===== config.mk =====
export PLATFORM = asap7
export DESIGN_NAME = sqrt_arbiter
export DESIGN_NICKNAME = d
export VERILOG_FILES = /design/src/rtl/sqrt_arbiter_pkg.sv /design/src/rtl/sqrt_arbiter_rr.sv /design/src/rtl/sqrt_arbiter.sv
export SDC_FILE = /design/constraint.sdc
export NUM_CORES = 1
export LEC_CHECK = 0
export BUFFER_PORTS_ARGS = -buffer_cell BUFx2_ASAP7_75t_R
export CELL_PAD_IN_SITES_DETAIL_PLACEMENT = 1
export CELL_PAD_IN_SITES_GLOBAL_PLACEMENT = 1
export CORE_MARGIN = 0.75
export CORE_UTILIZATION = 35
export CORNER = WC
export DETAILED_ROUTE_END_ITERATION = 6
export PLACE_DENSITY_LB_ADDON = 0.1
export SETUP_SLACK_MARGIN = 40.0
export SLEW_MARGIN = 20
export SYNTH_ARGS = -nofsm -noshare
export SYNTH_HDL_FRONTEND = slang
export SYNTH_SLANG_ARGS = --single-unit

===== constraint.sdc =====
# times in ps, capacitances in fF
create_clock -name clk -period 580 [get_ports clk]
set_input_delay 87 -clock clk [delete_from_list [all_inputs] [get_ports clk]]
set_output_delay 87 -clock clk [all_outputs]
set_load 10 [all_outputs]

===== src/rtl/sqrt_arbiter_pkg.sv =====
// Shared definitions for the square-root core arbiter: core widths, default
// timing, FSM state encoding and a small width helper.
package sqrt_arbiter_pkg;

    // Native widths of the tilt square-root core (x_in / x_out).
    localparam int SQRT_IN_W        = 22;
    localparam int SQRT_OUT_W       = 12;

    // Minimum cycles after issue before the core's ready flag is trusted,
    // and the cycle count at which an unanswered operation is abandoned.
    localparam int SQRT_LAT_DEF     = 16;
    localparam int SQRT_TIMEOUT_DEF = 64;

    // Operation sequencer states.
    typedef enum logic {
        ST_IDLE = 1'b0,
        ST_WAIT = 1'b1
    } state_e;

    // Width of an index into n items; never narrower than one bit so a
    // single-requester build still has a legal (constant zero) pointer.
    function automatic int idx_w(input int n);
        return (n > 1) ? $clog2(n) : 1;
    endfunction

endpackage


===== src/rtl/sqrt_arbiter_rr.sv =====
// Combinational round-robin grant logic. The pointer names the requester with
// the highest priority this cycle; the pointer register itself lives in the
// parent so this block stays purely combinational.
module sqrt_arbiter_rr
    import sqrt_arbiter_pkg::*;
#(
    parameter  int N  = 2,
    localparam int PW = idx_w(N)
) (
    input  logic [N-1:0]  req,
    input  logic [PW-1:0] ptr,
    output logic [N-1:0]  grant,
    output logic          any
);

    // Scan from the pointer upward with wrap-around and grant the first
    // pending request; later hits are masked once one has been found.
    always_comb begin
        logic [PW-1:0] idx;
        grant = '0;
        any   = 1'b0;
        idx   = '0;
        for (int i = 0; i < N; i++) begin
            idx = PW'((int'(ptr) + i) % N);
            if (!any && req[idx]) begin
                grant[idx] = 1'b1;
                any        = 1'b1;
            end
        end
    end

endmodule


===== src/rtl/sqrt_arbiter.sv =====
// Time-shares one square-root core between NUM_REQ requesters. One operation
// is in flight at a time: the winner's radicand is registered onto the core
// input and held, the core's ready flag is ignored for the first SQRT_LAT
// cycles (it may still show the previous result), and an operation that gets
// no answer by TIMEOUT cycles is returned with an error flag instead.
module sqrt_arbiter
    import sqrt_arbiter_pkg::*;
#(
    parameter int NUM_REQ  = 2,
    parameter int IN_W     = SQRT_IN_W,
    parameter int OUT_W    = SQRT_OUT_W,
    parameter int SQRT_LAT = SQRT_LAT_DEF,
    parameter int TIMEOUT  = SQRT_TIMEOUT_DEF,
    parameter int CNT_W    = 7
) (
    input  logic                    clk,
    input  logic                    reset,
    input  logic [NUM_REQ-1:0]      req_valid,
    input  logic [NUM_REQ*IN_W-1:0] req_data,
    output logic [NUM_REQ-1:0]      req_ack,
    output logic [NUM_REQ-1:0]      res_valid,
    output logic [OUT_W-1:0]        res_data,
    output logic                    res_err,
    output logic                    busy,
    output logic                    err_timeout,
    output logic [IN_W-1:0]         sqrt_in,
    input  logic [OUT_W-1:0]        sqrt_out,
    input  logic                    sqrt_ready
);

    localparam int               PTR_W    = idx_w(NUM_REQ);
    localparam logic [CNT_W-1:0] LAT_CNT  = CNT_W'(SQRT_LAT);
    localparam logic [CNT_W-1:0] TO_CNT   = CNT_W'(TIMEOUT);
    localparam logic [PTR_W-1:0] LAST_PTR = PTR_W'(NUM_REQ - 1);

    state_e               state_q,       state_d;
    logic [PTR_W-1:0]     ptr_q,         ptr_d;
    logic [CNT_W-1:0]     cnt_q,         cnt_d;
    logic [PTR_W-1:0]     tag_q,         tag_d;
    logic [IN_W-1:0]      sqrt_in_q,     sqrt_in_d;
    logic [NUM_REQ-1:0]   res_valid_q,   res_valid_d;
    logic [OUT_W-1:0]     res_data_q,    res_data_d;
    logic                 res_err_q,     res_err_d;
    logic                 err_timeout_q, err_timeout_d;

    logic [NUM_REQ-1:0]   grant;
    logic                 grant_any;
    logic [PTR_W-1:0]     grant_idx;
    logic [IN_W-1:0]      grant_data;

    sqrt_arbiter_rr #(
        .N     (NUM_REQ)
    ) u_rr (
        .req   (req_valid),
        .ptr   (ptr_q),
        .grant (grant),
        .any   (grant_any)
    );

    // Turn the one-hot grant into an index and select that requester's radicand.
    always_comb begin
        grant_idx  = '0;
        grant_data = '0;
        for (int i = 0; i < NUM_REQ; i++) begin
            if (grant[i]) begin
                grant_idx  = PTR_W'(i);
                grant_data = req_data[i*IN_W +: IN_W];
            end
        end
    end

    // Sequencer: accept in IDLE, then count in WAIT until the core answers
    // (after the blind window) or the timeout expires. Capture beats timeout
    // when both fall on the same cycle.
    always_comb begin
        state_d       = state_q;
        ptr_d         = ptr_q;
        cnt_d         = cnt_q;
        tag_d         = tag_q;
        sqrt_in_d     = sqrt_in_q;
        res_valid_d   = '0;
        res_data_d    = res_data_q;
        res_err_d     = 1'b0;
        err_timeout_d = err_timeout_q;

        unique case (state_q)
            ST_IDLE: begin
                if (grant_any) begin
                    sqrt_in_d = grant_data;
                    tag_d     = grant_idx;
                    cnt_d     = '0;
                    ptr_d     = (grant_idx == LAST_PTR) ? '0 : grant_idx + 1'b1;
                    state_d   = ST_WAIT;
                end
            end
            ST_WAIT: begin
                if (cnt_q != TO_CNT) begin
                    cnt_d = cnt_q + 1'b1;
                end
                if ((cnt_q >= LAT_CNT) && sqrt_ready) begin
                    res_data_d  = sqrt_out;
                    res_valid_d = NUM_REQ'(1) << tag_q;
                    res_err_d   = 1'b0;
                    state_d     = ST_IDLE;
                end else if (cnt_q == TO_CNT) begin
                    res_data_d    = '0;
                    res_valid_d   = NUM_REQ'(1) << tag_q;
                    res_err_d     = 1'b1;
                    err_timeout_d = 1'b1;
                    state_d       = ST_IDLE;
                end
            end
            default: begin
                state_d = ST_IDLE;
            end
        endcase
    end

    // State and output registers; reset discards any operation in flight.
    always_ff @(posedge clk or posedge reset) begin
        if (reset) begin
            state_q       <= ST_IDLE;
            ptr_q         <= '0;
            cnt_q         <= '0;
            tag_q         <= '0;
            sqrt_in_q     <= '0;
            res_valid_q   <= '0;
            res_data_q    <= '0;
            res_err_q     <= 1'b0;
            err_timeout_q <= 1'b0;
        end else begin
            state_q       <= state_d;
            ptr_q         <= ptr_d;
            cnt_q         <= cnt_d;
            tag_q         <= tag_d;
            sqrt_in_q     <= sqrt_in_d;
            res_valid_q   <= res_valid_d;
            res_data_q    <= res_data_d;
            res_err_q     <= res_err_d;
            err_timeout_q <= err_timeout_d;
        end
    end

    // The grant is only an acknowledge while idle and out of reset; a
    // request held during reset must not look accepted.
    assign req_ack     = ((state_q == ST_IDLE) && !reset) ? grant : '0;
    assign busy        = (state_q == ST_WAIT);
    assign res_valid   = res_valid_q;
    assign res_data    = res_data_q;
    assign res_err     = res_err_q;
    assign err_timeout = err_timeout_q;
    assign sqrt_in     = sqrt_in_q;

endmodule

# --- Word-level counts from Yosys, hierarchy flattened ---
# Cells that the tools add are included.
totals:
  input_bits: 61
  word_cells: 69
  reg_bits: 48
  output_inout_bits: 41
classes:
  eq_ne: 4
  bitwise_logic: 3
  muxes: 32
  n_addsub: 3
  n_lt_le_gt_ge: 5
  shifts: 1
  n_reduce_logical: 12
op_table:
  columns: ["cell", "n"]
  rows:
  - ["22-bit 2-to-1 mux", 2]
  - ["12-bit 2-to-1 mux", 2]
  - ["1-bit 2-to-1 mux", 16]
  - ["7-bit 2-to-1 mux", 2]
  - ["7-bit case mux with 2 select lines", 1]
  - ["2-bit 2-to-1 mux", 6]
  - ["7-bit by 1-bit adder with 7-bit output, second input constant", 1]
  - ["7-bit equality test, second input constant", 1]
  - ["7-bit by 5-bit >= comparator with 1-bit output, second input constant", 1]
  - ["7-bit != test, second input constant", 1]
  - ["2-bit AND reduction", 3]
  - ["1-bit logical AND", 5]
  - ["1-bit by 2-bit less-than comparator with 1-bit output, second input constant", 2]
  - ["3-bit AND reduction", 1]
  - ["1-bit adder, second input constant", 2]
  - ["1-bit demux with 1-bit select", 2]
  - ["1-bit >= comparator, second input constant", 2]
  - ["1-bit logical NOT", 2]
  - ["2-bit by 1-bit != test with 1-bit output, second input constant", 1]
  - ["2-bit != test, second input constant", 1]
  - ["1-bit inverter", 2]
  - ["2-bit bitwise OR", 1]
  - ["1-bit case mux with 2 select lines", 1]
  - ["2-bit nonzero test", 1]
  - ["1-bit by 1-bit left shift with 2-bit output, first input constant", 1]

# --- Longest topological paths before layout ---
# Gate-level depths: netlist of the first run.
logic_depth:
  ltp_word: 10
  depth_mapped: 5
  ltp_nobuf: 3

# --- By module ---
# Synthesis of the first run repeated with hierarchy kept, for this count alone.
hier_totals:
  cells_unflattened: 282
  area_unflattened_um2: 41.305
modules_own_cells:
  columns: ["module", "cells_each", "seq_area_each_um2", "area_per_inst_um2", "n_inst"]
  rows:
  - ["sqrt_arbiter", 278, 18.196, 40.911, 1]
  - ["sqrt_arbiter_rr", 4, 0.000, 0.394, 1]

# --- Worst setup path after synthesis of the first run ---
# OpenSTA, ideal clock, no wires.
synth_timing:
  path_kind: "input -> output"
  start: "input reset"
  end: "output req_ack[1]"
  arrival_ps: 483.5
  required_time_ps: 493.0
  n_path_buf: 0
  setup_slack_ps: 9.5
  path_stages: 2
  cell_sequence: "INVx1 AND4x1"
synth_between:
  elab_chain_len: 3
synth_rtl:
  columns: ["element", "line_no", "text"]
  rows:
  - ["from (decl)", "sqrt_arbiter.sv:17", "input logic reset,"]
  - ["1-bit logical NOT", "sqrt_arbiter.sv:146", "assign req_ack = ((state_q == ST_IDLE) && !reset) ? grant : '0;"]
  - ["1-bit logical AND", "sqrt_arbiter.sv:146", null]
  - ["2-bit 2-to-1 mux", "sqrt_arbiter.sv:146", null]
  - ["to (decl)", "sqrt_arbiter.sv:20", "output logic [NUM_REQ-1:0] req_ack,"]
# Every way passes these cells.

# --- Worst setup path in the final report of the first run ---
layout_timing:
  start: "register state_q (netlist: busy)"
  end: "output req_ack[1]"
layout_between:
  elab_chain_len: 3
layout_rtl:
  columns: ["element", "line_no", "text"]
  rows:
  - ["from (decl)", "sqrt_arbiter.sv:36", "state_e state_q, state_d;"]
  - ["from (signal assigned)", "sqrt_arbiter.sv:132", "state_q <= state_d;"]
  - ["1-bit inverter (no source line)", null, null]
  - ["1-bit logical AND", "sqrt_arbiter.sv:146", null]
  - ["2-bit 2-to-1 mux", "sqrt_arbiter.sv:146", null]
# Every way passes these cells.

==> metrics.cfg, run 1 <==
[setup_path]
cp_common_cell = BUFx2
rr_startpoint = busy
required_ps = 493
path_buf_inv = 2
cp.arrival_ps = 414
reg2reg_depth = 3
critPathTopFamily = flip-flops
crit_path_end_kind = output pin
start_kind = flip-flop
timing.rr.end = sqrt_in[20]
crit_path_max_incr_delay_ps = 140
r2r_slack_ps = 163
cpMaxStageDelayCell = DFFASRHQNx1
critical_path.max_fanout = 9
timing_worst_setup_path_type = flip-flop to output pin
cp_cell_sequence = BUFx2, AND4x1, BUFx2

[sta]
min_period_ps = 501
tightest_slew_ps = 175
setup-tns-final_ps = 0
fin_crit_sh = 0.865
rsz0062_at_grt = no
setup_viol = 0
fmax_mhz = 1990
fin_skew_ps = 6.11
whs_ps = 22.2
maxSlewViolCount = 0
layout_setup_ws_ps = 78.6
relSlewSlack = 0.453
hold_viol_final = 0

[routing]
ant_nets = 0
wl_per_cell_um = 1.88
wl_um = 946
drc = 0
vias = 3182
drt-vias-per-instance = 6.34
first_pass_iters = 3
drt-initial-drc-count = 62

[synthesis]
synth_area_um2 = 43.3
synth_flop_cell = DFFASRHQNx1
synthCells = 280
yosysWarnings = 1
async_flop_share = 1.00
yosysSeqAreaShare = 0.420
ys_types = 30
synth.top_cell.area_share = 0.420
synth-seq-cells = 48
synth_area_per_cell_um2 = 0.155
synth.area.top_cells = DFFASRHQNx1 (42%), OA31x2 (11%), AO31x2 (7.0%), OA211x2 (6.5%), AND3x1 (5.5%)
synth_top_area_cell = DFFASRHQNx1

[finish]
post-route-util = 0.457
final_cell_mix = BUFx2 (107), DFFASRHQNx1 (48), TIEHIx1 (48)
final_cell_area_um2 = 54.7
final_layout_size_suffix_gt1_frac = 0.464
stdcell_count = 502
fillers = 821
final_common_cell = BUFx2
antennaDiodeCount = 0
synthToLayoutAreaGrowth_pct = 26.3
nets = 482

[placement]
port-buffer-count = 101
dp_hpwl_um = 686
place_worst_setup_slack_ps = 138
dp_cells = 490
routabilityCongestion = 0.538
placed_cell_area_um2 = 53.2

[cts]
cts_setup_buffers = 0
cts_tree = done
clockRootBuffer = BUFx4
path_clk_slew_ps = 43
clk_latency_ps = 85
clock-sinks = 48
cts_buffer_depth = 2
h-tree-depth = 2
cts_buffers = 5
hold_buffers = 0
cts-resized-gates = 0

[floorplanning]
start_util = 0.362
core_um2 = 120
dieArea_um2 = 159
num_io_pins = 102
num_rows = 40
die_w_um = 12.6
die_y_um = 12.6

[pwr]
p_per_area_nw_per_um2 = 9010
total_power_uw = 493
vdd_drop_max_v = 0.00487
leakage_nw = 486

[global_routing]
grt_util_all_layers = 0.0728
grt_pass1_vias = 3191
grt_max_degree = 49
grt_overflow_total = 0
grt_pass1_wl_um = 1510

[min_path]
hold_class = input port to async pin

[job]
maxCapViolations = 0

[run_status]
status = finished clean

cells in the mapped netlist, drive strengths merged (3+ instances only):
| library cell | number |
|---|---|
| AO31 | 13 |
| OA21 | 3 |
| OR2 | 3 |
| NOR2 | 3 |
| AND3 | 27 |
| BUF | 25 |
| NAND3 | 3 |
| OR3 | 4 |
| OA31 | 22 |
| AOI21 | 3 |
| INV | 48 |
| OA211 | 24 |
| OAI21 | 7 |
| AO21 | 3 |
| NAND2 | 23 |
| DFFASRHQN | 48 |
| AND4 | 14 |
where the power goes:
| part | internal (mW) | total (mW) | switching [mW] |
|---|---|---|---|
| Combinational | 0.107 | 0.300 | 0.192 |
| Sequential | 0.125 | 0.151 | 0.0264 |
| Clock | 0.0146 | 0.0411 | 0.0264 |
per-layer routing:
metal	vias up	wire, um	global-route usage
M4	65	65	0.0247
M1	1199	-	-
M3	157	462	0.144
M6	0	0	0
M2	1761	375	0.162
M7	-	0	0
M5	0	43	0.0265
kinds of logic after synthesis:
group,count (synthesis),share of synthesized area
other,1,0.00101
XOR/XNOR,1,0.00370
buffers and inverters,73,0.104
flip-flops,48,0.420
AND/OR/NAND/NOR,81,0.181
AO/OA/AOI/OAI,76,0.290
worst max-delay path by stage:
stage | startpoint | endpoint | cells past startpoint
floorplan | reset | req_ack[1] | 2
global placement | req_valid[0] | cnt_q[3] | 5
detailed placement | req_valid[0] | cnt_q[3] | 5
CTS | busy | req_ack[1] | 3
global route | busy | req_ack[1] | 3
finish | busy | req_ack[1] | 3
cell type report:
| class | instances | area (um^2) | area share |
|---|---|---|---|
| Multi-Input combinational cell | 158 | 20.5 | 0.376 |
| Inverter | 48 | 2.13 | 0.0389 |
| Clock buffer | 5 | 0.510 | 0.00933 |
| Tie cell | 48 | 2.10 | 0.0384 |
| Sequential cell | 48 | 18.2 | 0.333 |
| Clock inverter | 3 | 0.277 | 0.00507 |
| Tap cell | 80 | 2.33 | 0.0427 |
| Timing Repair Buffer | 112 | 8.59 | 0.157 |
registers in the layout, indices dropped and copies added (netlist names):
signal       flops
cnt_q            7
tag_q            1
res_data        12
sqrt_in         22
err_timeout      1
res_err          1
busy             1
res_valid        2
ptr_q            1
No activity file was read; power rests on OpenSTA's default activity.
==> run 2: changes to the inputs <==
--- a/config.mk
+++ b/config.mk
@@ -9,7 +9,7 @@
 export CELL_PAD_IN_SITES_DETAIL_PLACEMENT = 1
 export CELL_PAD_IN_SITES_GLOBAL_PLACEMENT = 1
 export CORE_MARGIN = 0.75
-export CORE_UTILIZATION = 35
+export CORE_UTILIZATION = 33
 export CORNER = WC
 export DETAILED_ROUTE_END_ITERATION = 6
 export PLACE_DENSITY_LB_ADDON = 0.1
==> run 2 against run 1 <==
Against the previous run: fmax rose by 6.1%; clock skew shrank 0.55 ps; design area decreased by 0.32%; sequential power barely moved; power rose by 0.64%; sequential cell count stayed put; die area rose by 5.3%; first-iteration DRC count is 11% lower; hold slack worse by 6.5 ps; via count fell by 0.19%; utilization fell by 3.8 points; clock-buffer cell count rose by 1.
==> metrics.cfg, run 2 (synthesis results as in run 1) <==
[setup_path]
cp_cell_sequence = OA21x2, AND3x1, BUFx2
required_ps = 493
cp.arrival_ps = 386
path_buf_inv = 1
crit_path_max_incr_delay_ps = 139
critPathTopFamily = flip-flops
critical_path.max_fanout = 9
crit_path_end_kind = output pin
timing_worst_setup_path_type = flip-flop to output pin
cpMaxStageDelayCell = DFFASRHQNx1
start_kind = flip-flop

[pwr]
p_int_uw = 251
p_comb_frac = 0.607
clkPwrFrac = 0.089
total_power_uw = 496
power_switching_uw = 244
leakage_nw = 479
p_per_area_nw_per_um2 = 9100
vdd_drop_max_v = 0.00225
p_seq_frac = 0.304
swShare = 0.493

[finish]
final_cell_area_um2 = 54.5
final_cell_mix = BUFx2 (107), DFFASRHQNx1 (48), TIEHIx1 (48)
nets = 481
final_common_cell = BUFx2
final_layout_size_suffix_gt1_frac = 0.463
antennaDiodeCount = 0
synthToLayoutAreaGrowth_pct = 25.9
largest_reg_flops = 22
stdcell_count = 505

[global_routing]
grt_pass1_vias = 3207
grt_util_all_layers = 0.0714
grt_pass1_wl_um = 1520
grt_max_degree = 39
grt_overflow_total = 0

[job]
maxCapViolations = 0

[floorplanning]
dieArea_um2 = 168
die_w_um = 13.0
num_io_pins = 102
start_util = 0.334
core_um2 = 130
num_rows = 42
die_y_um = 13.0

[sta]
fin_skew_ps = 5.56
fin_crit_sh = 0.815
setup_viol = 0
tightest_slew_ps = 172
hold_viol_final = 0
fmax_mhz = 2120
rsz0062_at_grt = no
min_period_ps = 473
setup-tns-final_ps = 0
maxSlewViolCount = 0
relSlewSlack = 0.463

[cts]
cts_tree = done
cts_buffers = 5
clk_latency_ps = 83
hold_buffers = 0
cts_setup_buffers = 0
path_clk_slew_ps = 42
h-tree-depth = 2
cts-resized-gates = 0
clock-sinks = 48
clockRootBuffer = BUFx4
cts_buffer_depth = 2

[run_status]
status = finished clean

[placement]
dp_hpwl_um = 686
port-buffer-count = 101
dp_cells = 495
placed_cell_area_um2 = 53.4
routabilityCongestion = 0.523

[routing]
wl_per_cell_um = 1.90
ant_nets = 0
drc = 0
vias = 3176
wl_um = 960
drt-initial-drc-count = 55
first_pass_iters = 4
drt-vias-per-instance = 6.29

[min_path]
hold_class = input port to async pin

-- run 2: cell type report --
class                      instances  area [um^2]
inverter                          48         2.13
tie                               48         2.10
multi-input combinational        158         20.5
sequential                        48         18.2
fill                             847         75.3
clock buffer                       6        0.714
timing repair buffer             111         8.21
clock inverter                     2        0.160
tap                               84         2.45
-- run 2: path summary, 6_finish.rpt --
kind,endpoint,cells past startpoint,slack (ps),start
max in group asynchronous,sqrt_in[8],3,420,reset
worst min register to register,err_timeout,1,82,err_timeout
min in group clk,res_data[2],3,39,sqrt_out[2]
worst max register to register,sqrt_in[4],5,173,busy
worst max-delay path,req_ack[0],3,107,ptr_q
worst min-delay path,sqrt_in[0],2,16,reset
-- run 2: power groups by stage --
stage                     sequential [mW]  combinational, mW  clock (mW)
after CTS                           0.151              0.303      0.0454
after floorplan                     0.148              0.259           0
after global placement              0.153              0.301           0
after global routing                0.154              0.313      0.0477
final                               0.151              0.301      0.0440
after detailed placement            0.153              0.303           0
-- run 2: metal layers --
| metal | track usage | vias to the layer above | wire length [um] |
|---|---|---|---|
| M1 | - | 1198 | - |
| M7 | 0 | - | 0 |
| M2 | 0.160 | 1756 | 393 |
| M6 | 0 | 0 | 0 |
| M3 | 0.144 | 161 | 456 |
| M5 | 0.0222 | 0 | 40 |
| M4 | 0.0229 | 61 | 70 |
-- run 2: per-stage QoR --
stage / utilization / hold slack, ps / setup WS [ps]
after global routing: 0.420 / 12.7 / 91.7
after global placement: 0.412 / 83.6 / 168
after floorplan: - / 78.4 / 148
after detailed placement: 0.412 / 83.8 / 161
after CTS: 0.418 / 14.8 / 105
final: 0.420 / 15.7 / 107
